The PDK used here is IHP SG13G2 with a modified .lib file: the timing, capacitance and power values were changed, while the .lef, .gds and wire RC files are unchanged. All results below are for the modified .lib, and differ from what the original PDK gives.

===== src/rtl/firefly_led_pkg.sv =====
// Shared types and defaults for the firefly (breathing) LED method block.
package firefly_led_pkg;

    localparam int unsigned CNT_W         = 32;
    localparam int unsigned DEF_PERIOD    = 16;
    localparam int unsigned DEF_MAX_LEVEL = 16;

    typedef logic [CNT_W-1:0] counter_t;

    typedef enum logic [1:0] {
        ST_IDLE = 2'd0,
        ST_PWM  = 2'd1,
        ST_TEST = 2'd2
    } state_t;

endpackage


===== src/rtl/firefly_pwm.sv =====
// Software-PWM frame engine: one frame of b cycles, bit high while i < a.
module firefly_pwm
    import firefly_led_pkg::*;
(
    input  logic     clk,
    input  logic     reset,
    input  logic     start,
    input  counter_t a,
    input  counter_t b,
    output logic     led_bit,
    output logic     frame_done,
    output logic     busy
);

    counter_t i_q;
    counter_t a_q;
    counter_t b_q;

    // Current-cycle engine value and last-cycle flag, both from registers only.
    assign led_bit    = (i_q < a_q);
    assign frame_done = busy && ((i_q == (b_q - counter_t'(1))) || (b_q == '0));

    // Frame counter; a start on the last cycle chains straight into a new frame.
    always_ff @(posedge clk) begin
        if (!reset) begin
            i_q  <= '0;
            a_q  <= '0;
            b_q  <= '0;
            busy <= 1'b0;
        end else if (start) begin
            i_q  <= '0;
            a_q  <= a;
            b_q  <= b;
            busy <= 1'b1;
        end else if (frame_done) begin
            busy <= 1'b0;
        end else if (busy) begin
            i_q  <= i_q + counter_t'(1);
        end
    end

endmodule


===== src/rtl/firefly_led.sv =====
// Firefly LED method block: single PWM frame call, endless breathing test loop,
// and a direct-write LED register.
module firefly_led
    import firefly_led_pkg::*;
#(
    parameter int unsigned PERIOD    = DEF_PERIOD,
    parameter int unsigned MAX_LEVEL = DEF_MAX_LEVEL
) (
    input  logic        clk,
    input  logic        reset,
    input  logic [7:0]  led_in,
    input  logic        led_we,
    output logic [7:0]  led_out,
    input  logic [31:0] firefly_led_a,
    input  logic [31:0] firefly_led_b,
    input  logic        firefly_led_req,
    output logic        firefly_led_busy,
    input  logic        firefly_led_test_req,
    output logic        firefly_led_test_busy
);

    state_t   state_q, state_d;
    counter_t level_q, level_d;
    logic     down_q, down_d;
    logic     test_busy_q, test_busy_d;
    logic [7:0] led_q, led_d;

    logic     pwm_start;
    counter_t pwm_a;
    counter_t pwm_b;
    logic     pwm_led_bit;
    logic     pwm_frame_done;
    logic     pwm_busy;

    firefly_pwm u_pwm (
        .clk        (clk),
        .reset      (reset),
        .start      (pwm_start),
        .a          (pwm_a),
        .b          (pwm_b),
        .led_bit    (pwm_led_bit),
        .frame_done (pwm_frame_done),
        .busy       (pwm_busy)
    );

    // State, brightness and LED registers.
    always_ff @(posedge clk) begin
        if (!reset) begin
            state_q     <= ST_IDLE;
            level_q     <= '0;
            down_q      <= 1'b0;
            test_busy_q <= 1'b0;
            led_q       <= '0;
        end else begin
            state_q     <= state_d;
            level_q     <= level_d;
            down_q      <= down_d;
            test_busy_q <= test_busy_d;
            led_q       <= led_d;
        end
    end

    // Next-state, level stepping, engine start and LED write selection.
    always_comb begin
        state_d     = state_q;
        level_d     = level_q;
        down_d      = down_q;
        test_busy_d = test_busy_q;
        led_d       = led_q;
        pwm_start   = 1'b0;
        pwm_a       = '0;
        pwm_b       = counter_t'(PERIOD);

        case (state_q)
            ST_IDLE: begin
                if (firefly_led_test_req) begin
                    state_d     = ST_TEST;
                    level_d     = '0;
                    down_d      = 1'b0;
                    test_busy_d = 1'b1;
                    pwm_start   = 1'b1;
                end else if (firefly_led_req) begin
                    state_d   = ST_PWM;
                    pwm_start = 1'b1;
                    pwm_a     = firefly_led_a;
                    pwm_b     = firefly_led_b;
                end
            end
            ST_PWM: begin
                led_d = {7'b0, pwm_led_bit};
                if (pwm_frame_done) begin
                    state_d = ST_IDLE;
                end
            end
            ST_TEST: begin
                led_d = {7'b0, pwm_led_bit};
                if (pwm_frame_done) begin
                    // Triangle: reverse at the peak and at zero.
                    if (!down_q) begin
                        if (level_q >= counter_t'(MAX_LEVEL)) begin
                            level_d = level_q - counter_t'(1);
                            down_d  = 1'b1;
                        end else begin
                            level_d = level_q + counter_t'(1);
                        end
                    end else begin
                        if (level_q == '0) begin
                            level_d = counter_t'(1);
                            down_d  = 1'b0;
                        end else begin
                            level_d = level_q - counter_t'(1);
                        end
                    end
                    pwm_start = 1'b1;
                    pwm_a     = level_d;
                end
            end
            default: begin
                state_d = ST_IDLE;
            end
        endcase

        // Direct write wins over the engine for this cycle only.
        if (led_we) begin
            led_d = led_in;
        end
    end

    assign led_out               = led_q;
    assign firefly_led_busy      = pwm_busy;
    assign firefly_led_test_busy = test_busy_q;

endmodule


===== config.mk =====
export PLATFORM = ihp-sg13g2
export DESIGN_NAME = firefly_led
export DESIGN_NICKNAME = d
export VERILOG_FILES = /design/src/rtl/firefly_led_pkg.sv /design/src/rtl/firefly_pwm.sv /design/src/rtl/firefly_led.sv
export SDC_FILE = /design/constraint.sdc
export NUM_CORES = 1
export LEC_CHECK = 0
export BUFFER_PORTS_ARGS = -buffer_cell sg13g2_buf_4
export CAP_MARGIN = 40
export CORE_ASPECT_RATIO = 0.5
export CORE_MARGIN = 22
export CORE_UTILIZATION = 45
export CTS_BUF_LIST = sg13g2_buf_4
export DETAILED_ROUTE_END_ITERATION = 8
export LIB_FILES = /design/modified/sg13g2_stdcell_typ_1p20V_25C.lib
export SLEW_MARGIN = 30
export SYNTH_ARGS = -nofsm -noshare
export SYNTH_HDL_FRONTEND = slang
export SYNTH_SLANG_ARGS = --single-unit

===== constraint.sdc =====
create_clock -name clk -period 2 [get_ports clk]
set_clock_uncertainty 0.15 [all_clocks]
set_input_delay 0.4 -clock clk [delete_from_list [all_inputs] [get_ports clk]]
set_output_delay 0.4 -clock clk [all_outputs]
set_load 0.05 [all_outputs]

===== ihp-sg13g2_excerpts/config.mk =====
# Excerpt of ihp-sg13g2/config.mk
# A value set with ?= is a default, which the design's own settings replace.
export DONT_USE_CELLS += \
sg13g2_lgcp_1 \
sg13g2_sighold \
sg13g2_slgcp_1 \
sg13g2_dfrbp_2
export IO_PLACER_V ?= Metal2
export IO_PLACER_H ?= Metal3
export CORE_MARGIN ?= 17.5
export PLACE_DENSITY ?= 0.65
export MIN_ROUTING_LAYER    ?= Metal2
export MAX_ROUTING_LAYER    ?= Metal5

===== ihp-sg13g2_excerpts/tech.lef =====
# Excerpt of ihp-sg13g2/lef/sg13g2_tech.lef
LAYER Metal1
  TYPE ROUTING ;
  DIRECTION HORIZONTAL ;
  PITCH 0.42 ;
  WIDTH 0.16 ;
END Metal1
LAYER Metal2
  TYPE ROUTING ;
  DIRECTION VERTICAL ;
  PITCH 0.48 ;
  WIDTH 0.20 ;
END Metal2
LAYER Metal3
  TYPE ROUTING ;
  DIRECTION HORIZONTAL ;
  PITCH 0.42 ;
  WIDTH 0.20 ;
END Metal3
LAYER Metal4
  TYPE ROUTING ;
  DIRECTION VERTICAL ;
  PITCH 0.48 ;
  WIDTH 0.20 ;
END Metal4
LAYER Metal5
  TYPE ROUTING ;
  DIRECTION HORIZONTAL ;
  PITCH 0.42 ;
  WIDTH 0.20 ;
END Metal5
# Excerpt of ihp-sg13g2/lef/sg13g2_stdcell.lef
SITE CoreSite
  CLASS CORE ;
  SIZE 0.48 BY 3.78 ;
END CoreSite

===== ihp-sg13g2_excerpts/setRC.tcl =====
# Excerpt of ihp-sg13g2/setRC.tcl
# kohm/um and pF/um, for estimates until the routed wires are extracted.
set_layer_rc -layer Metal2 -resistance 2.53519E-03 -capacitance 1.69121E-04
set_layer_rc -layer Metal3 -resistance 1.54329E-03 -capacitance 1.82832E-04
set_layer_rc -layer Metal4 -resistance 6.31424E-04 -capacitance 1.66454E-04
set_layer_rc -layer Metal5 -resistance 6.84051E-04 -capacitance 8.57431E-05
set_wire_rc -signal -resistance 2.07259E-03 -capacitance 1.73072E-04
set_wire_rc -clock -resistance 2.48603E-03 -capacitance 1.44812E-04

===== ihp-sg13g2_excerpts/modified/cells.lib =====
/* Modified .lib (not the original IHP SG13G2 values) */
/* An excerpt, not the whole library; the values are the modified ones that the flow read. Cells:
   for some kinds of gate, the type with the most total area after synthesis of the first run. It
   also covers part of the worst setup path after layout of the first run. Some of that path's arcs
   have their delay table, with only the index points near the path's slews and loads. Where several
   tables fit an arc's edges, the slowest sets its delay; tables that set no delay on this path are
   left out. Further tables are examples, with their first few index points only. Everything else is
   left out. */
/* /design/modified/sg13g2_stdcell_typ_1p20V_25C.lib (modified) */
library (sg13g2_stdcell_typ_1p20V_25C) {
  delay_model : table_lookup;
  capacitive_load_unit (1,pf);
  leakage_power_unit : "1pW";
  time_unit : "1ns";
  voltage_unit : "1V";
  nom_voltage : 1.2;
  power_lut_template (POWER_7x7ds1) {
    variable_1 : input_transition_time;
    variable_2 : total_output_net_capacitance;
  }
  lu_table_template (TIMING_DELAY_7x7ds1) {
    variable_1 : input_net_transition;
    variable_2 : total_output_net_capacitance;
  }
  power_lut_template (passive_POWER_7x1ds1) {
    variable_1 : input_transition_time;
  }
  cell (sg13g2_a21oi_2) {
    area : 14.5152;
    pin (Y) {
      direction : "output";
      function : "!((A1*A2)+B1)";
      max_capacitance : 0.6;
      timing () {
        related_pin : "A1";
        timing_sense : negative_unate;
        timing_type : combinational;
        cell_fall (TIMING_DELAY_7x7ds1) {
          index_1 ("0.0186, 0.0966");
          index_2 ("0.001, 0.0468");
          values ( \
            "0.0378992, 0.14031", \
            "0.0669101, 0.184443" \
          );
        }
      }
    }
    pin (A1) {
      direction : "input";
      capacitance : 0.00389474;
      rise_capacitance : 0.00385793;
      fall_capacitance : 0.00393153;
    }
    pin (A2) {
      direction : "input";
      capacitance : 0.00407379;
      rise_capacitance : 0.00413481;
      fall_capacitance : 0.00401276;
    }
    pin (B1) {
      direction : "input";
      capacitance : 0.00377887;
      rise_capacitance : 0.00387371;
      fall_capacitance : 0.00368404;
    }
  }
  cell (sg13g2_a22oi_1) {
    area : 10.8486;
    cell_leakage_power : 102.76;
    pin (Y) {
      direction : "output";
      function : "!((A1*A2)+(B1*B2))";
      max_capacitance : 0.3;
    }
    pin (A1) {
      direction : "input";
      capacitance : 0.00207942;
      rise_capacitance : 0.00206398;
      fall_capacitance : 0.00209486;
    }
    pin (A2) {
      direction : "input";
      capacitance : 0.00207411;
      rise_capacitance : 0.00210853;
      fall_capacitance : 0.0020397;
    }
    pin (B1) {
      direction : "input";
      capacitance : 0.00203537;
      rise_capacitance : 0.00212728;
      fall_capacitance : 0.00194347;
    }
    pin (B2) {
      direction : "input";
      capacitance : 0.00202031;
      rise_capacitance : 0.00206279;
      fall_capacitance : 0.00197784;
    }
  }
  cell (sg13g2_and2_1) {
    area : 9.072;
    cell_leakage_power : 147.243;
    pin (X) {
      direction : "output";
      function : "(A*B)";
      max_capacitance : 0.3;
    }
    pin (A) {
      direction : "input";
      capacitance : 0.00167809;
      rise_capacitance : 0.00167928;
      fall_capacitance : 0.00167689;
    }
    pin (B) {
      direction : "input";
      capacitance : 0.00167384;
      rise_capacitance : 0.00170907;
      fall_capacitance : 0.00163861;
    }
  }
  cell (sg13g2_and3_1) {
    area : 12.7008;
    pin (X) {
      direction : "output";
      function : "(A*B*C)";
      max_capacitance : 0.3;
      timing () {
        related_pin : "A";
        timing_sense : positive_unate;
        timing_type : combinational;
        cell_rise (TIMING_DELAY_7x7ds1) {
          index_1 ("0.0186, 0.0966");
          index_2 ("0.001, 0.0234, 0.039");
          values ( \
            "0.0899004, 0.165508, 0.209471", \
            "0.1217, 0.197818, 0.242069" \
          );
        }
      }
    }
    pin (A) {
      direction : "input";
      capacitance : 0.00167358;
      rise_capacitance : 0.00166888;
      fall_capacitance : 0.00167827;
    }
    pin (B) {
      direction : "input";
      capacitance : 0.00165951;
      rise_capacitance : 0.00168731;
      fall_capacitance : 0.00163171;
    }
    pin (C) {
      direction : "input";
      capacitance : 0.00166484;
      rise_capacitance : 0.00170056;
      fall_capacitance : 0.00162911;
    }
  }
  cell (sg13g2_buf_1) {
    area : 7.2576;
    cell_leakage_power : 107.007;
    pin (X) {
      direction : "output";
      function : "A";
      max_capacitance : 0.3;
    }
    pin (A) {
      direction : "input";
      capacitance : 0.00210495;
      rise_capacitance : 0.00213224;
      fall_capacitance : 0.00207767;
    }
  }
  cell (sg13g2_buf_2) {
    area : 9.072;
    pin (X) {
      direction : "output";
      function : "A";
      max_capacitance : 0.6;
      timing () {
        related_pin : "A";
        timing_sense : positive_unate;
        timing_type : combinational;
        cell_fall (TIMING_DELAY_7x7ds1) {
          index_1 ("0.0186, 0.0966, 0.174, 0.3294");
          index_2 ("0.001, 0.0468");
          values ( \
            "0.0421229, 0.0845719", \
            "0.0671568, 0.110503", \
            "0.0836156, 0.128276", \
            "0.106835, 0.154779" \
          );
        }
      }
    }
    pin (A) {
      direction : "input";
      capacitance : 0.00243591;
      rise_capacitance : 0.00247659;
      fall_capacitance : 0.00239523;
    }
  }
  cell (sg13g2_dfrbpq_1) {
    area : 48.9888;
    cell_leakage_power : 326.73;
    pin (Q) {
      direction : "output";
      function : "IQ";
      max_capacitance : 0.3;
      timing () {
        related_pin : "CLK";
        timing_sense : non_unate;
        timing_type : rising_edge;
        cell_fall (TIMING_DELAY_7x7ds1) {
          index_1 ("0.0186, 0.0966");
          index_2 ("0.001, 0.0234");
          values ( \
            "0.0879424, 0.119197", \
            "0.10938, 0.140706" \
          );
        }
      }
    }
    pin (CLK) {
      direction : "input";
      capacitance : 0.00221574;
      rise_capacitance : 0.00237548;
      fall_capacitance : 0.00202938;
      internal_power () {
        rise_power (passive_POWER_7x1ds1) {
          index_1 ("0.0186, 0.0966, 0.174");
          values ( \
            "0.0058548, 0.00565007, 0.00566406" \
          );
        }
      }
    }
    pin (D) {
      direction : "input";
      capacitance : 0.0011357;
      rise_capacitance : 0.00112762;
      fall_capacitance : 0.00114378;
    }
    pin (RESET_B) {
      direction : "input";
      capacitance : 0.00406933;
      rise_capacitance : 0.00407727;
      fall_capacitance : 0.0040627;
    }
    ff (IQ,IQN) {
      clear : "RESET_B'";
      clocked_on : "CLK";
      next_state : "D";
    }
  }
  cell (sg13g2_inv_1) {
    area : 5.4432;
    cell_leakage_power : 66.7834;
    pin (Y) {
      direction : "output";
      function : "!(A)";
      max_capacitance : 0.3;
      timing () {
        related_pin : "A";
        timing_sense : negative_unate;
        timing_type : combinational;
        cell_rise (TIMING_DELAY_7x7ds1) {
          index_1 ("0.0186, 0.0966, 0.174");
          index_2 ("0.001, 0.0234");
          values ( \
            "0.0164518, 0.0679175", \
            "0.0318667, 0.101903", \
            "0.0395674, 0.128824" \
          );
        }
      }
    }
    pin (A) {
      direction : "input";
      capacitance : 0.00223661;
      rise_capacitance : 0.00227698;
      fall_capacitance : 0.00219625;
    }
  }
  cell (sg13g2_mux2_1) {
    area : 18.144;
    cell_leakage_power : 204.461;
    pin (X) {
      direction : "output";
      function : "(!S*A0)+(S*A1)";
      max_capacitance : 0.3;
      timing () {
        related_pin : "S";
        timing_sense : negative_unate;
        timing_type : combinational;
        when : "(A0 * !A1)";
        cell_fall (TIMING_DELAY_7x7ds1) {
          index_1 ("0.0186, 0.0966");
          index_2 ("0.001, 0.0234");
          values ( \
            "0.11643, 0.171935", \
            "0.144473, 0.199917" \
          );
        }
      }
    }
    pin (A0) {
      direction : "input";
      capacitance : 0.00236347;
      rise_capacitance : 0.00239956;
      fall_capacitance : 0.00232737;
    }
    pin (A1) {
      direction : "input";
      capacitance : 0.00245192;
      rise_capacitance : 0.00248787;
      fall_capacitance : 0.00241597;
    }
    pin (S) {
      direction : "input";
      capacitance : 0.00429276;
      rise_capacitance : 0.0043321;
      fall_capacitance : 0.00425343;
    }
  }
  cell (sg13g2_nand2_1) {
    area : 7.2576;
    cell_leakage_power : 49.5598;
    pin (Y) {
      direction : "output";
      function : "!(A*B)";
      max_capacitance : 0.3;
    }
    pin (A) {
      direction : "input";
      capacitance : 0.00202015;
      rise_capacitance : 0.00204935;
      fall_capacitance : 0.00199095;
    }
    pin (B) {
      direction : "input";
      capacitance : 0.00208468;
      rise_capacitance : 0.00216722;
      fall_capacitance : 0.00200214;
    }
  }
  cell (sg13g2_nand4_1) {
    area : 10.8864;
    pin (Y) {
      direction : "output";
      function : "!(A*B*C*D)";
      max_capacitance : 0.3;
      timing () {
        related_pin : "A";
        timing_sense : negative_unate;
        timing_type : combinational;
        cell_fall (TIMING_DELAY_7x7ds1) {
          index_1 ("0.0966, 0.174");
          index_2 ("0.001, 0.0234");
          values ( \
            "0.0707912, 0.229076", \
            "0.0864475, 0.257333" \
          );
        }
      }
    }
    pin (A) {
      direction : "input";
      capacitance : 0.00200972;
      rise_capacitance : 0.00203173;
      fall_capacitance : 0.00198771;
    }
    pin (B) {
      direction : "input";
      capacitance : 0.00210724;
      rise_capacitance : 0.00217489;
      fall_capacitance : 0.00203958;
    }
    pin (C) {
      direction : "input";
      capacitance : 0.00212035;
      rise_capacitance : 0.00219689;
      fall_capacitance : 0.0020438;
    }
    pin (D) {
      direction : "input";
      capacitance : 0.00209954;
      rise_capacitance : 0.00218489;
      fall_capacitance : 0.00201419;
    }
  }
  cell (sg13g2_nor2_1) {
    area : 7.2576;
    cell_leakage_power : 89.5574;
    pin (Y) {
      direction : "output";
      function : "!(A+B)";
      max_capacitance : 0.3;
      internal_power () {
        related_pin : "B";
        rise_power (POWER_7x7ds1) {
          index_1 ("0.0186, 0.0966, 0.174");
          index_2 ("0.001, 0.0234, 0.039");
          values ( \
            "0.00208262, 0.00247215, 0.00247449", \
            "0.00200484, 0.002236, 0.00226911", \
            "0.00214851, 0.00221537, 0.00223312" \
          );
        }
      }
    }
    pin (A) {
      direction : "input";
      capacitance : 0.00212848;
      rise_capacitance : 0.00210853;
      fall_capacitance : 0.00214843;
    }
    pin (B) {
      direction : "input";
      capacitance : 0.00204334;
      rise_capacitance : 0.00209494;
      fall_capacitance : 0.00199174;
    }
  }
  cell (sg13g2_nor4_1) {
    area : 10.8864;
    pin (Y) {
      direction : "output";
      function : "!(A+B+C+D)";
      max_capacitance : 0.3;
      timing () {
        related_pin : "B";
        timing_sense : negative_unate;
        timing_type : combinational;
        cell_fall (TIMING_DELAY_7x7ds1) {
          index_1 ("0.0966, 0.174");
          index_2 ("0.001, 0.0234, 0.039");
          values ( \
            "0.0534333, 0.111155, 0.142731", \
            "0.0700384, 0.142565, 0.178895" \
          );
        }
      }
    }
    pin (A) {
      direction : "input";
      capacitance : 0.00209072;
      rise_capacitance : 0.00206668;
      fall_capacitance : 0.00211476;
    }
    pin (B) {
      direction : "input";
      capacitance : 0.0021021;
      rise_capacitance : 0.00209571;
      fall_capacitance : 0.00210848;
    }
    pin (C) {
      direction : "input";
      capacitance : 0.00208063;
      rise_capacitance : 0.00209032;
      fall_capacitance : 0.00207094;
    }
    pin (D) {
      direction : "input";
      capacitance : 0.00198281;
      rise_capacitance : 0.00204712;
      fall_capacitance : 0.00191851;
    }
  }
  cell (sg13g2_o21ai_1) {
    area : 9.072;
    cell_leakage_power : 79.7832;
    pin (Y) {
      direction : "output";
      function : "!((A1+A2)*B1)";
      max_capacitance : 0.3;
      timing () {
        related_pin : "A1";
        timing_sense : negative_unate;
        timing_type : combinational;
        cell_rise (TIMING_DELAY_7x7ds1) {
          index_1 ("0.0186, 0.0966, 0.174");
          index_2 ("0.001, 0.0234");
          values ( \
            "0.043447, 0.145358", \
            "0.0619764, 0.166421", \
            "0.0740246, 0.184447" \
          );
        }
      }
      internal_power () {
        related_pin : "B1";
        rise_power (POWER_7x7ds1) {
          index_1 ("0.0186, 0.0966, 0.174");
          index_2 ("0.001, 0.0234");
          values ( \
            "0.00134639, 0.00175468", \
            "0.00122446, 0.00156704", \
            "0.00134234, 0.00145203" \
          );
        }
      }
    }
    pin (A1) {
      direction : "input";
      capacitance : 0.00232637;
      rise_capacitance : 0.00239028;
      fall_capacitance : 0.00226245;
    }
    pin (A2) {
      direction : "input";
      capacitance : 0.00230501;
      rise_capacitance : 0.002434;
      fall_capacitance : 0.00217603;
    }
    pin (B1) {
      direction : "input";
      capacitance : 0.00221464;
      rise_capacitance : 0.00227674;
      fall_capacitance : 0.00215255;
    }
  }
  cell (sg13g2_or3_1) {
    area : 12.7008;
    cell_leakage_power : 107.292;
    pin (X) {
      direction : "output";
      function : "(A+B+C)";
      max_capacitance : 0.3;
      timing () {
        related_pin : "A";
        timing_sense : positive_unate;
        timing_type : combinational;
        cell_rise (TIMING_DELAY_7x7ds1) {
          index_1 ("0.0186, 0.0966, 0.174");
          index_2 ("0.001, 0.0234");
          values ( \
            "0.0374427, 0.0766743", \
            "0.0611564, 0.100617", \
            "0.0772786, 0.117372" \
          );
        }
      }
    }
    pin (A) {
      direction : "input";
      capacitance : 0.00233481;
      rise_capacitance : 0.00234433;
      fall_capacitance : 0.00232529;
    }
    pin (B) {
      direction : "input";
      capacitance : 0.00227487;
      rise_capacitance : 0.00230794;
      fall_capacitance : 0.00224179;
    }
    pin (C) {
      direction : "input";
      capacitance : 0.00216277;
      rise_capacitance : 0.00224945;
      fall_capacitance : 0.0020761;
    }
  }
  cell (sg13g2_tiehi) {
    area : 7.2576;
    cell_leakage_power : 47.0335;
    pin (L_HI) {
      direction : "output";
      function : "1";
    }
  }
  cell (sg13g2_xnor2_1) {
    area : 14.5152;
    cell_leakage_power : 181.133;
    pin (Y) {
      direction : "output";
      function : "!(A^B)";
      max_capacitance : 0.3;
      timing () {
        related_pin : "A";
        timing_sense : non_unate;
        timing_type : combinational;
        cell_rise (TIMING_DELAY_7x7ds1) {
          index_1 ("0.0186, 0.0966");
          index_2 ("0.001, 0.0234, 0.039");
          values ( \
            "0.0337256, 0.115577, 0.171335", \
            "0.0508014, 0.135521, 0.191505" \
          );
        }
      }
    }
    pin (A) {
      direction : "input";
      capacitance : 0.00483474;
      rise_capacitance : 0.00486328;
      fall_capacitance : 0.0048062;
    }
    pin (B) {
      direction : "input";
      capacitance : 0.00437595;
      rise_capacitance : 0.00439426;
      fall_capacitance : 0.00435763;
    }
  }
}

(results with the modified .lib)
# Word level (Yosys, flattened, before mapping)
# Cells that the tools add are included.
dict set report word_totals {
  regBits 141
  latchBits 0
  ram_bits 0
  romBits 0
  in_bits 77
  word_cells 70
  n_memories 0
}
dict set report op_classes {
  add_sub_neg 4
  multipliers 0
  div_mod_pow 0
  magnitude_cmp 2
  eq_ne 7
  shifts 0
  n_mux 31
  bitwise_logic 3
  n_reduce_logical 14
}
# operator n
set ops {}
lappend ops {{$mux W32} 11}
lappend ops {{$pmux W32 S2} 2}
lappend ops {{$add A32 B1 Y32 const B} 2}
lappend ops {{$logic_not A32 Y1} 2}
lappend ops {{$sub A32 B1 Y32 const B} 2}
lappend ops {{$eq A32 B32 Y1} 1}
lappend ops {{$ge A32 B5 Y1 const B} 1}
lappend ops {{$lt A32 B32 Y1} 1}
lappend ops {{$mux W8} 2}
lappend ops {{$mux W1} 10}
lappend ops {{$mux W2} 3}
lappend ops {{$ne A2 B2 Y1 const B} 3}
lappend ops {{$pmux W2 S3} 1}
lappend ops {{$reduce_and A3 Y1} 2}
lappend ops {{$reduce_bool A2 Y1} 3}
lappend ops {{$pmux W1 S2} 2}
lappend ops {{$reduce_and A2 Y1} 2}
lappend ops {{$reduce_or A2 Y1} 2}
lappend ops {{$ne A3 B3 Y1 const B} 1}
lappend ops {{$not A1 Y1} 3}
lappend ops {{$eq A2 B1 Y1 const B} 1}
lappend ops {{$eq A2 B2 Y1 const B} 1}
lappend ops {{$logic_not A2 Y1} 1}
lappend ops {{$logic_and A1 B1 Y1} 1}
lappend ops {{$logic_or A1 B1 Y1} 1}

# Longest topological paths before layout
# Gate-level depths: netlist of the first run.
dict set report depth {
  ltp_word 7
  ltp_mapped 18
  depth_no_buf 11
}

# By module
# From an unflattened synthesis of the first run, not the netlist that was laid out.
dict set report hier_totals {
  hier_cells 1185
  area_unflattened_um2 17785.7
}
# module n_inst cells_per_inst area_per_inst_um2 seq_area_each_um2
set modules_own_cells {}
lappend modules_own_cells {firefly_pwm 1 730 11767.8 4751.9}
lappend modules_own_cells {firefly_led 1 455 6017.9 2155.5}

# Worst setup path before layout of the first run
# Ideal clock, no wire load.
dict set report synth_timing {
  path_kind {reg2reg}
  startpoint {register u_pwm.b_q[0]}
  endpoint {register u_pwm.a_q[25]}
  t_arrival_ns 1.508
  t_required_ns 1.781
  setup_slack_ns 0.273
  path_stages_with_launch 18
  period_less_slack_ns 1.727
  path_cell_list {dfrbpq_1 > nor4_2 > buf_4 > and4_1 > buf_8 > nand4_1 > buf_4 > nand3b_1 > and4_1 > and4_1 > a21o_1 > nand4_1 > buf_2 > nor2_1 > buf_4 > buf_4 > a22oi_1 > o21ai_1}
}
dict set report synth_between {
  elab_chain_cells 6
  word_cells_on_any_way 9
}
# element line_no
set synth_rtl {}
lappend synth_rtl {{start: declaration} firefly_pwm.sv:17} ;# counter_t b_q;
lappend synth_rtl {{start signal: assignment} firefly_pwm.sv:28} ;# b_q <= '0;
lappend synth_rtl {{start signal: assignment} firefly_pwm.sv:33} ;# b_q <= b;
lappend synth_rtl {{$sub A32 B1 Y32} firefly_pwm.sv:21} ;# assign frame_done = busy && ((i_q == (b_q - counter_t'(1))) || (b_q == '0));
lappend synth_rtl {{$eq A32 B32 Y1} firefly_pwm.sv:21}
lappend synth_rtl {{$logic_or A1 B1 Y1 (*)} firefly_pwm.sv:21}
lappend synth_rtl {{$logic_and A1 B1 Y1 (*)} firefly_pwm.sv:21}
lappend synth_rtl {{$mux W32 / $mux W1 (equally long branches)} firefly_led.sv:97} ;# if (pwm_frame_done) begin
lappend synth_rtl {{$pmux W32 S2 / $pmux W1 S2 (equally long branches)} firefly_led.sv:74} ;# case (state_q)
lappend synth_rtl {{end signal: assignment} firefly_pwm.sv:27} ;# a_q <= '0;
lappend synth_rtl {{end signal: assignment} firefly_pwm.sv:32} ;# a_q <= a;
lappend synth_rtl {{end: declaration} firefly_pwm.sv:16} ;# counter_t a_q;
# Every way passes the cells marked *; elsewhere a longest branch is shown, timed or not.
# A chain may end at the register's enable or synchronous reset.

# Final worst setup path of the first run
dict set report layout_timing {
  startpoint {register u_pwm.b_q[1]}
  endpoint {register u_pwm.i_q[25]}
}
dict set report layout_between {
  elab_chain_cells 7
  word_cells_on_any_way 10
}
# element line_no
set layout_rtl {}
lappend layout_rtl {{$sub A32 B1 Y32} firefly_pwm.sv:21}
lappend layout_rtl {{$eq A32 B32 Y1} firefly_pwm.sv:21}
lappend layout_rtl {{$logic_or A1 B1 Y1 (*)} firefly_pwm.sv:21}
lappend layout_rtl {{$logic_and A1 B1 Y1 (*)} firefly_pwm.sv:21}
lappend layout_rtl {{$mux W1} firefly_led.sv:97}
lappend layout_rtl {{$pmux W1 S2} firefly_led.sv:74}
lappend layout_rtl {{$reduce_or A2 Y1 (no source line)} -}
lappend layout_rtl {{end signal: assignment} firefly_pwm.sv:38} ;# i_q <= i_q + counter_t'(1);
lappend layout_rtl {{end: declaration} firefly_pwm.sv:15} ;# counter_t i_q;
# Marked as above.

# The excerpt's cells in the synthesized netlist of the first run
# lib_cell n total_area_um2
set synth_cell_usage {}
lappend synth_cell_usage {dfrbpq_1 141 6907.4}
lappend synth_cell_usage {nor2_1 147 1066.9}
lappend synth_cell_usage {o21ai_1 102 925.3}
lappend synth_cell_usage {a22oi_1 80 867.9}
lappend synth_cell_usage {xnor2_1 47 682.2}
lappend synth_cell_usage {buf_1 79 573.4}
lappend synth_cell_usage {nand2_1 73 529.8}
lappend synth_cell_usage {inv_1 67 364.7}
lappend synth_cell_usage {nand4_1 23 250.4}
lappend synth_cell_usage {nor4_1 21 228.6}
lappend synth_cell_usage {and2_1 23 208.7}
lappend synth_cell_usage {mux2_1 9 163.3}
lappend synth_cell_usage {or3_1 12 152.4}
lappend synth_cell_usage {and3_1 11 139.7}
lappend synth_cell_usage {buf_2 12 108.9}
lappend synth_cell_usage {a21oi_2 2 29.0}
lappend synth_cell_usage {tiehi 1 7.3}
lappend synth_cell_usage {{types not in the excerpt (17)} 272 3115.3}
lappend synth_cell_usage {{all cells} 1122 16321.1}

# Cell delays on the worst setup path of the routed design of the first run
# Loads are pin plus wire capacitance. Wire resistance can move a delay away from a plain table lookup.
dict set report layout_path_start {
  path_kind {reg2reg}
  launch_clk_at_ns 0.2455
}
# lib_cell pins edge_in_out input_wire_delay_ns input_transition_ns load_cap_pF cell_delay_ns
set layout_arcs {}
lappend layout_arcs {dfrbpq_1 {CLK to Q} {rise to fall} 0.0000 0.0253 0.0177 0.1130}
lappend layout_arcs {nor4_2 {B to Y} {fall to rise} 0.0002 0.0355 0.0088 0.1347}
lappend layout_arcs {buf_1 {A to X} {rise to rise} 0.0001 0.1125 0.0084 0.0752}
lappend layout_arcs {buf_2 {A to X} {rise to rise} 0.0001 0.0313 0.0231 0.0661}
lappend layout_arcs {and3_1 {A to X} {rise to rise} 0.0002 0.0392 0.0128 0.1380}
lappend layout_arcs {mux2_1 {S to X} {rise to fall} 0.0001 0.0680 0.0047 0.1432}
lappend layout_arcs {a221oi_1 {A2 to Y} {fall to rise} 0.0000 0.0330 0.0070 0.1868}
lappend layout_arcs {nor4_1 {B to Y} {rise to fall} 0.0001 0.1601 0.0028 0.0726}
lappend layout_arcs {and4_1 {C to X} {fall to fall} 0.0000 0.0453 0.0140 0.1203}
lappend layout_arcs {a221oi_1 {B1 to Y} {fall to rise} 0.0002 0.0557 0.0058 0.1588}
lappend layout_arcs {nand4_1 {A to Y} {rise to fall} 0.0000 0.1487 0.0084 0.1367}
lappend layout_arcs {buf_2 {A to X} {fall to fall} 0.0001 0.1183 0.0262 0.0958}
lappend layout_arcs {nor3_2 {C to Y} {fall to rise} 0.0002 0.0373 0.0160 0.1022}
lappend layout_arcs {a21o_1 {A1 to X} {rise to rise} 0.0003 0.1144 0.0057 0.1442}
lappend layout_arcs {a21oi_2 {A1 to Y} {rise to fall} 0.0000 0.0413 0.0025 0.0498}
dict set report layout_path_end {
  t_arrival_ns 1.9847
  t_required_ns 2.0287
  setup_slack_ns 0.0440
}

(results with the modified .lib)
==> impl_metrics.env, run 1 <==
export IMPL_min_to="level_q[31]"
export IMPL_buffer_ports_inserted=86
export IMPL_cts_root_buf="buf_4"
export IMPL_critPathSlowestCell="a221oi_1"
export IMPL_ys_warn_count=1
export IMPL_grt_pass1_vias=8519
export IMPL_ys_seq_elements=141
export IMPL_die_area_sq_mm=0.0560
export IMPL_syn_area_per_cell_sq_um=14.5
export IMPL_grt_max_degree=17
export IMPL_fp_dieW_um=313
export IMPL_hold_class="register to register"
export IMPL_initial_core_util_pct=45.9
export IMPL_grt_antenna_before_repair=0
export IMPL_status="finished, violations left"
export IMPL_power_mw=4.04
export IMPL_drv_fanout=1
export IMPL_clock_power_share_pct=33.2
export IMPL_cts_buffers=49
export IMPL_rsz0062_at_grt="yes"
export IMPL_yosysSeqAreaShare_pct=42.3
export IMPL_ys_types=34
export IMPL_drive_above_1_share_pct=13.5
export IMPL_rows=35
export IMPL_cp_arrival_ns=1.98
export IMPL_clk_latency_ns=0.25
export IMPL_cp_start_kind="register"
export IMPL_drt_first_pass_iters=5
export IMPL_nWellTaps=0
export IMPL_clk_path_buf_depth=3
export IMPL_power_density_mw_per_mm2=209
export IMPL_worstMarginPinSlew_ns=0.392
export IMPL_p_leak_nw=886
export IMPL_dpl_instance_area_sq_mm=0.0184
export IMPL_ioPinCount=87
export IMPL_crit_type="register to register"
export IMPL_r2r_cells=14
export IMPL_nets=1464
export IMPL_r2r_end="u_pwm.i_q[25]"
export IMPL_drt_initial_drc_count=415
export IMPL_max_cap_violations=0
export IMPL_cp_required_ns=2.03
export IMPL_cts_tree="done"
export IMPL_cts_hold_buf=0
export IMPL_swShare_pct=27.2
export IMPL_path_cells="nor4_2 -> buf_1 -> buf_2 -> and3_1 -> mux2_1 -> a221oi_1 -> nor4_1 -> and4_1 -> a221oi_1 -> nand4_1 -> buf_2 -> nor3_2 -> a21o_1 -> a21oi_2"
export IMPL_fin_area_sq_mm=0.0194
export IMPL_hold_start="level_q[31]"
export IMPL_relSlewSlack_pct=84.4
export IMPL_final_util_pct=54.4
export IMPL_internal_power_mw=2.94
export IMPL_power_frac_comb_pct=14.6
export IMPL_vias_per_cell=5.96
export IMPL_num_vias=8329
export IMPL_ys_top_cells_by_area="dfrbpq_1 42%, nor2_1 6.5%, o21ai_1 5.7%, a22oi_1 5.3%, xnor2_1 4.2%"
export IMPL_whs_path_depth=2
export IMPL_pwr_share_seq_pct=52.2
export IMPL_detail_route_antenna_nets=0
export IMPL_drc=0
export IMPL_path_clk_slew_ns=0.03
export IMPL_drt_total_wl_mm=36.3
export IMPL_grt_pass1_wl_mm=56.3
export IMPL_grt_overflow_total=0
export IMPL_cts_sinks=141
export IMPL_timing_fmax_mhz=511
export IMPL_route_detailed_wl_per_inst_um=26.0
export IMPL_wl_metal4_mm=1.09
export IMPL_antenna_diode_count=0
export IMPL_wl_metal3_mm=16.8
export IMPL_timing_hold_violations_final=0
export IMPL_slew_viol_final=0
export IMPL_crit_path_end_kind="register"
export IMPL_syn_area_sq_mm=0.0163
export IMPL_htree_levels=5
export IMPL_violations="fanout limit"
export IMPL_netlist_area_leader_share_pct=42.3
export IMPL_reg2reg_slack_ns=0.04
export IMPL_core_area_sq_mm=0.0356
export IMPL_hpwl_mm=29.2
export IMPL_setup_violations=0
export IMPL_max_stage_delay_ns=0.19
export IMPL_grt_usage_pct=8.56
export IMPL_fp_dieH_um=179
export IMPL_area_growth_pct=18.6
export IMPL_yosys_area_top_type="dfrbpq_1"
export IMPL_cp_max_fo=7
export IMPL_routedLengthmetal2_mm=18.4
export IMPL_setup_tns_ns=0
export IMPL_gp_congestion=0.464
export IMPL_regToRegStartpoint="u_pwm.b_q[1]"
export IMPL_fin_crit_sh_pct=97.8
export IMPL_syn_inst=1122
export IMPL_vdd_drop_max_v=0.00626
export IMPL_p_sw_mw=1.10
export IMPL_crit_start="u_pwm.b_q[1]"
export IMPL_post_route_min_period_ns=1.96
cells in the mapped netlist:
cell type and count:
buf_1 79, a21o_1 19, tiehi 1, nand2_1 73, nor4_1 21, xnor2_1 47
a221oi_1 19, mux2_1 9, nand3_1 27, a21oi_2 2, xor2_1 36, nor2_1 147
a22oi_1 80, or3_1 12, and3_1 11, buf_4 9, inv_1 67, nor2b_1 20
nor4_2 5, buf_8 2, dfrbpq_1 141, a21oi_1 38, nand4_1 23, nand2b_1 24
buf_2 12, nand2_2 1, o21ai_1 102, or4_1 1, nor3_2 4, and4_1 14
and2_1 23, nand3b_1 7, nor3_1 36, or2_1 10
critical path, delay by kind of cell, from the launching register on:
family | cells | cell delay, ns
AND/OR/NAND/NOR | 6 | 0.70
AO/OA/AOI/OAI | 4 | 0.54
buffers and inverters | 3 | 0.25
multiplexers | 1 | 0.14
flip-flops | 1 | 0.11
worst max-delay path by stage:
stage	to	slack, ns	cells after the start
floorplan	u_pwm.a_q[25]	0.27	17
detailed placement	u_pwm.b_q[20]	-0.01	16
global route	u_pwm.a_q[5]	-0.01	15
CTS	u_pwm.a_q[9]	0.009	15
finish	u_pwm.i_q[25]	0.04	14
global placement	u_pwm.b_q[20]	0.05	16
per-layer routing:
| layer | share of wire, % | GRT usage (%) | vias to the layer above |
|---|---|---|---|
| Metal1 | - | - | 4373 |
| Metal2 | 51 | 20.4 | 3742 |
| Metal3 | 46 | 14.5 | 208 |
| Metal4 | 3.0 | 0.102 | 6 |
| Metal5 | 0.10 | 0 | - |
flip-flops by register name (all words and copies together), names as in the netlist:
name                   flops
level_q                   32
u_pwm.a_q                 32
u_pwm.b_q                 32
u_pwm.i_q                 32
led_out                    8
state_q                    2
down_q                     1
firefly_led_test_busy      1
u_pwm.busy                 1
timing repair:
item	in CTS	in global routing
gates resized for setup	4	25
endpoints found under the setup margin	38	127
setup buffers	0	7
endpoints found under the hold margin	0	0
pin swaps	0	28
logic make-up after synthesis:
kind of cell | synth area share (%)
AOI/OAI and AO/OA | 16.4
DFF | 42.3
other | 0.0445
buffers and inverters | 7.50
and+or+nand+nor | 25.3
xor gates and xnor gates | 7.38
muxes | 1.00
final cells by class:
type | count | area (sq um)
flip-flops and latches | 141 | 6910
repair buffers | 176 | 2020
clock buffers | 49 | 711
fillers | 2071 | 16200
clock inverters | 13 | 70.8
multi-input cells | 811 | 8260
inverters | 67 | 365
tie cells | 141 | 1020
power groups by stage:
| stage | clock (mW) | sequential (mW) | combinational [mW] |
|---|---|---|---|
| floorplan | 0 | 2.13 | 0.341 |
| CTS | 1.36 | 2.11 | 0.566 |
| global route | 1.51 | 2.12 | 0.659 |
| detailed placement | 0 | 2.13 | 0.559 |
| global placement | 0 | 2.12 | 0.547 |
| finish | 1.34 | 2.11 | 0.589 |
per-stage QoR:
step	hold WS (ns)	setup WS [ns]	std cells
floorplan	0.00168	0.273	1262
global placement	0.0151	0.0481	1329
detailed placement	0.0160	-0.0134	1329
CTS	0.0205	0.00871	1391
global route	0.0348	-0.0143	1398
finish	0.0211	0.0440	1398
layout by cell type (no fill, tap or decap), types with 13 or more instances in the layout:
cell      count
a21o_1       18
buf_4       142
nor2b_1      20
xor2_1       36
buf_2        19
a21oi_1      38
and2_1       20
a22oi_1      80
nor2_1      145
nand4_1      23
nor4_1       18
buf_1        62
a221oi_1     19
nand3_1      27
inv_1        80
xnor2_1      47
nand2b_1     24
o21ai_1     102
dfrbpq_1    141
tiehi       141
nor3_1       32
and4_1       13
nand2_1      73
Power figures use the tool's default switching activity.
==> run 2: changes to the inputs <==
CTS_BUF_LIST = not set   (was sg13g2_buf_4)
(results with the modified .lib)
==> impl_metrics.env, run 2 (synthesis gave the netlist of run 1 again) <==
export IMPL_cts_hold_buf=0
export IMPL_timing_hold_violations_final=0
export IMPL_regToRegStartpoint="u_pwm.b_q[3]"
export IMPL_fin_crit_sh_pct=98.4
export IMPL_drt_initial_drc_count=450
export IMPL_clk_latency_ns=0.23
export IMPL_worst_path_most_repeated_cell="and4_1"
export IMPL_htree_levels=5
export IMPL_timing_fmax_mhz=508
export IMPL_power_density_mw_per_mm2=264
export IMPL_max_cap_violations=0
export IMPL_cp_required_ns=2.01
export IMPL_nWellTaps=0
export IMPL_antenna_diode_count=0
export IMPL_cp_max_fo=8
export IMPL_cts_sinks=141
export IMPL_vias_per_cell=5.97
export IMPL_p_leak_nw=879
export IMPL_cp_start_kind="register"
export IMPL_rows=35
export IMPL_post_route_min_period_ns=1.97
export IMPL_fin_area_sq_mm=0.0202
export IMPL_path_cells="nor4_2 -> buf_1 -> and4_2 -> and4_1 -> a221oi_1 -> nor4_1 -> and4_1 -> a21o_2 -> nand4_1 -> nor2_2 -> buf_8 -> buf_2 -> nand2_2 -> o21ai_1"
export IMPL_drc=0
export IMPL_grt_pass1_vias=8532
export IMPL_grt_pass1_wl_mm=56.5
export IMPL_grt_max_degree=17
export IMPL_ioPinCount=87
export IMPL_num_vias=8343
export IMPL_fp_dieH_um=179
export IMPL_detail_route_antenna_nets=0
export IMPL_hold_start="level_q[5]"
export IMPL_vdd_drop_max_v=0.0138
export IMPL_drv_fanout=1
export IMPL_gp_congestion=0.464
export IMPL_path_clk_slew_ns=0.02
export IMPL_layout_commonest_cell="nor2_1"
export IMPL_grt_overflow_total=0
export IMPL_multiInputGateArea_sq_mm=0.00826
export IMPL_hpwl_mm=29.2
export IMPL_cts_buffers=49
export IMPL_dpl_instance_area_sq_mm=0.0184
export IMPL_cp_arrival_ns=1.98
export IMPL_grt_antenna_before_repair=0
export IMPL_dp_slack_ns=-0.0134
export IMPL_drive_above_1_share_pct=13.9
export IMPL_hold_class="register to register"
export IMPL_drt_first_pass_iters=4
export IMPL_area_growth_pct=23.7
export IMPL_critPathSlowestCell="and4_1"
export IMPL_whs_path_depth=2
export IMPL_reg2reg_slack_ns=0.03
export IMPL_crit_path_end_kind="register"
export IMPL_clk_path_buf_depth=3
export IMPL_regArea_sq_mm=0.00691
export IMPL_grt_usage_pct=8.58
export IMPL_max_stage_delay_ns=0.21
export IMPL_slew_viol_final=0
export IMPL_worstMarginPinSlew_ns=0.407
export IMPL_status="finished, violations left"
export IMPL_initial_core_util_pct=45.9
export IMPL_cts_root_buf="buf_8"
export IMPL_setup_violations=0
export IMPL_relSlewSlack_pct=83.8
export IMPL_layout_common_cells="145 x nor2_1, 141 x tiehi, 139 x dfrbpq_1, 102 x o21ai_1, 93 x buf_4"
export IMPL_crit_type="register to register"
export IMPL_cts_tree="done"
export IMPL_nFillCells=1966
export IMPL_drt_total_wl_mm=36.5
export IMPL_fp_dieW_um=313
export IMPL_die_area_sq_mm=0.0560
export IMPL_core_area_sq_mm=0.0356
export IMPL_nets=1463
export IMPL_min_to="level_q[5]"
export IMPL_violations="fanout limit"
export IMPL_buffer_ports_inserted=86
export IMPL_r2r_end="level_q[29]"
export IMPL_r2r_cells=14
export IMPL_final_setup_worst_slack_ns=0.0312
export IMPL_route_detailed_wl_per_inst_um=26.2
## run 2: what timing repair did
item                       4_1_cts  5_1_grt
setup endpoints to repair       38      126
gates resized for setup          5       35
pin swaps                        1       32
setup buffers                    0        6
## run 2: worst max-delay path, delay by kind of cell, from the launching register on
family,cells,cell delay (ns)
AO/OA/AOI/OAI,3,0.26
buffers and inverters,3,0.21
flip-flops,1,0.10
AND/OR/NAND/NOR,8,1.17
## run 2: worst max-delay path by stage
stage / startpoint / endpoint / slack, ns / depth (start not counted)
after global placement: u_pwm.b_q[0] / u_pwm.b_q[20] / 0.05 / 16
after CTS: u_pwm.b_q[0] / u_pwm.a_q[8] / 0.02 / 15
after global routing: u_pwm.b_q[6] / level_q[13] / -0.04 / 15
after floorplan: u_pwm.b_q[0] / u_pwm.a_q[25] / 0.27 / 17
after detailed placement: u_pwm.b_q[6] / u_pwm.b_q[20] / -0.01 / 16
final: u_pwm.b_q[3] / level_q[29] / 0.03 / 14
## run 2: report_power, final
group | internal (mW) | switching, mW
clock network | 1.67 | 0.952
registers | 2.08 | 0.0393
logic | 0.232 | 0.359
total | 3.97 | 1.35
## run 2: cell type report
cell class              instances  area share (%)
flip-flops and latches        141            34.2
multi-input cells             811            40.9
tie cells                     141            5.07
clock inverters                13           0.350
clock buffers                  49            7.45
inverters                      67            1.81
repair buffers                175            10.2
## run 2: metrics by stage
step                utilization, %  hold slack, ns  instances  setup TNS (ns)  power, mW
floorplan                        -         0.00168       1262               0       2.47
global placement              51.7          0.0151       1329               0       2.67
detailed placement            51.7          0.0160       1329          -0.146       2.69
CTS                           56.3          0.0187       1391               0       5.32
global route                  56.8          0.0332       1397          -0.474       5.57
finish                        56.8          0.0188       1397               0       5.32
## run 2: layer usage
layer / up-vias / wire, um / global-route usage [%]
Metal1: 4378 / - / -
Metal4: 0 / 981 / 0.110
Metal2: 3772 / 18900 / 20.4
Metal3: 193 / 16700 / 14.5
Metal5: - / 0 / 0
==> run 3: changes to the inputs <==
ABC_AREA = 1   (was not set)
PLACE_DENSITY_LB_ADDON = 0.25   (was not set)
(results with the modified .lib)
==> impl_metrics.env, run 3 <==
export IMPL_nWellTaps=0
export IMPL_detail_route_antenna_nets=0
export IMPL_max_stage_delay_ns=0.12
export IMPL_max_cap_violations=0
export IMPL_use_metal4_pct=0.297
export IMPL_regToRegStartpoint="u_pwm.b_q[0]"
export IMPL_reg2reg_slack_ns=-0.47
export IMPL_layout_commonest_cell="o21ai_1"
export IMPL_vias_per_cell=5.31
export IMPL_drv_fanout=1
export IMPL_worstMarginPinSlew_ns=0.259
export IMPL_core_area_sq_mm=0.0359
export IMPL_clk_path_buf_depth=3
export IMPL_status="finished, violations left"
export IMPL_cts_root_buf="buf_8"
export IMPL_cts_sinks=141
export IMPL_r2r_end="u_pwm.b_q[8]"
export IMPL_dpl_instance_area_sq_mm=0.0198
export IMPL_yosys_area_top_type="dfrbpq_1"
export IMPL_grt_pass1_vias=8843
export IMPL_setup_violations=131
export IMPL_ys_types=32
export IMPL_clk_latency_ns=0.24
export IMPL_critPathSlowestCell="nand4_1"
export IMPL_use_metal2_pct=21.2
export IMPL_power_mw=6.81
export IMPL_route_detailed_wl_per_inst_um=22.7
export IMPL_grt_antenna_before_repair=0
export IMPL_dp_cells=1525
export IMPL_drive_above_1_share_pct=22.7
export IMPL_num_vias=8601
export IMPL_rows=35
export IMPL_final_util_pct=63.4
export IMPL_hold_start="u_pwm.a_q[27]"
export IMPL_cts_tree="done"
export IMPL_grt_overflow_total=0
export IMPL_cp_start_kind="register"
export IMPL_hold_class="register to register"
export IMPL_crit_type="register to register"
export IMPL_final_cells=1621
export IMPL_grt_pass1_wl_mm=57.0
export IMPL_ys_top_cells_by_area="dfrbpq_1 42%, o21ai_1 9.7%, nor2_1 8.9%, xnor2_1 7.6%, nand2_1 6.1%"
export IMPL_whs_ns=0.0368
export IMPL_yosysSeqAreaShare_pct=41.6
export IMPL_syn_inst=1206
export IMPL_syn_area_per_cell_sq_um=13.8
export IMPL_grt_busiest_layer="Metal2"
export IMPL_antenna_diode_count=0
export IMPL_drc=0
export IMPL_rsz0062_at_grt="yes"
export IMPL_drt_first_pass_iters=4
export IMPL_synthTopCellsByCount="203 x nor2_1, 177 x o21ai_1, 141 x dfrbpq_1, 139 x nand2_1, 126 x inv_1"
export IMPL_buffer_ports_inserted=86
export IMPL_ioPinCount=87
export IMPL_hpwl_mm=28.5
export IMPL_vdd_drop_max_v=0.00413
export IMPL_final_setup_worst_slack_ns=-0.469
export IMPL_cp_required_ns=2.02
export IMPL_metal3_usage_pct=13.7
export IMPL_fin_area_sq_mm=0.0227
export IMPL_setup_tns_ns=-57.27
export IMPL_fp_dieW_um=316
export IMPL_post_route_min_period_ns=2.47
export IMPL_ys_warn_count=1
export IMPL_drt_total_wl_mm=36.9
export IMPL_grt_usage_pct=8.56
export IMPL_syn_area_sq_mm=0.0166
export IMPL_initial_core_util_pct=46.3
export IMPL_r2r_cells=28
export IMPL_grt_max_degree=17
export IMPL_power_density_mw_per_mm2=299
export IMPL_ys_seq_elements=141
export IMPL_fp_dieH_um=180
export IMPL_ys_flop_type="dfrbpq_1"
export IMPL_p_leak_nw=829
export IMPL_synth_most_common_cell="nor2_1"
export IMPL_path_clk_slew_ns=0.02
export IMPL_htree_levels=5
export IMPL_layout_common_cells="177 x o21ai_1, 150 x nor2_1, 141 x dfrbpq_1, 141 x tiehi, 136 x inv_1"
export IMPL_cp_arrival_ns=2.49
export IMPL_cts_buffers=49
export IMPL_area_growth_pct=36.9
export IMPL_gp_congestion=0.481
export IMPL_drt_initial_drc_count=435
export IMPL_cp_max_fo=8
export IMPL_timing_fmax_mhz=405
export IMPL_whs_path_depth=2
export IMPL_dp_slack_ns=-0.414
export IMPL_nets=1687
export IMPL_netlist_area_leader_share_pct=41.6
export IMPL_slew_viol_final=0
export IMPL_crit_path_end_kind="register"
export IMPL_min_to="u_pwm.a_q[27]"
export IMPL_die_area_sq_mm=0.0568
export IMPL_violations="fanout limit, setup timing"
export IMPL_timing_hold_violations_final=0
export IMPL_relSlewSlack_pct=89.7
export IMPL_fin_crit_sh_pct=123
## run 3: worst max-delay path: cells and delay by family (launching register included)
kind | cells | cell delay [ns]
AOI/OAI and AO/OA | 3 | 0.20
buffers and inverters | 9 | 0.61
xor gates and xnor gates | 2 | 0.13
DFF | 1 | 0.10
and+or+nand+nor | 14 | 1.22
## run 3: where the power goes
group / internal [mW] / switching (mW)
clock: 1.67 / 0.990
sequential: 2.24 / 0.129
combinational: 0.873 / 0.914
## run 3: logic make-up after synthesis
group | synth area share (%)
simple gates | 28.7
compound gates | 12.4
xor+xnor | 8.13
other cells | 0.0437
flops | 41.6
buf+inv | 9.16
## run 3: layout make-up
| cell class | instances | area (sq um) |
|---|---|---|
| fill | 1819 | 13100 |
| tie | 141 | 1020 |
| clock buffer | 49 | 1500 |
| sequential | 141 | 6910 |
| timing repair buffer | 276 | 3990 |
| multi-input combinational | 873 | 8490 |
| inverter | 128 | 764 |
| clock inverter | 13 | 70.8 |
## run 3: worst max path at each step
stage / start / endpoint / slack, ns / cells past startpoint
after CTS: u_pwm.b_q[0] / u_pwm.a_q[8] / -0.30 / 26
after floorplan: u_pwm.b_q[0] / u_pwm.i_q[31] / -0.22 / 26
after detailed placement: u_pwm.b_q[0] / u_pwm.b_q[8] / -0.41 / 25
after global routing: u_pwm.b_q[3] / u_pwm.a_q[7] / -0.72 / 28
final: u_pwm.b_q[0] / u_pwm.b_q[8] / -0.47 / 28
after global placement: u_pwm.b_q[0] / level_q[13] / -0.29 / 27
## run 3: what timing repair did
action                                  4_1_cts  5_1_grt
hold buffers                                  0        0
pin swaps                                    55       28
setup buffers                                24       13
resized for setup                            76       63
endpoints found under the setup margin      131      131
## run 3: per-layer routing
metal | wire length [um] | vias to the layer above
Metal1 | - | 4622
Metal2 | 19700 | 3760
Metal5 | 0 | -
Metal4 | 1290 | 0
Metal3 | 15900 | 219
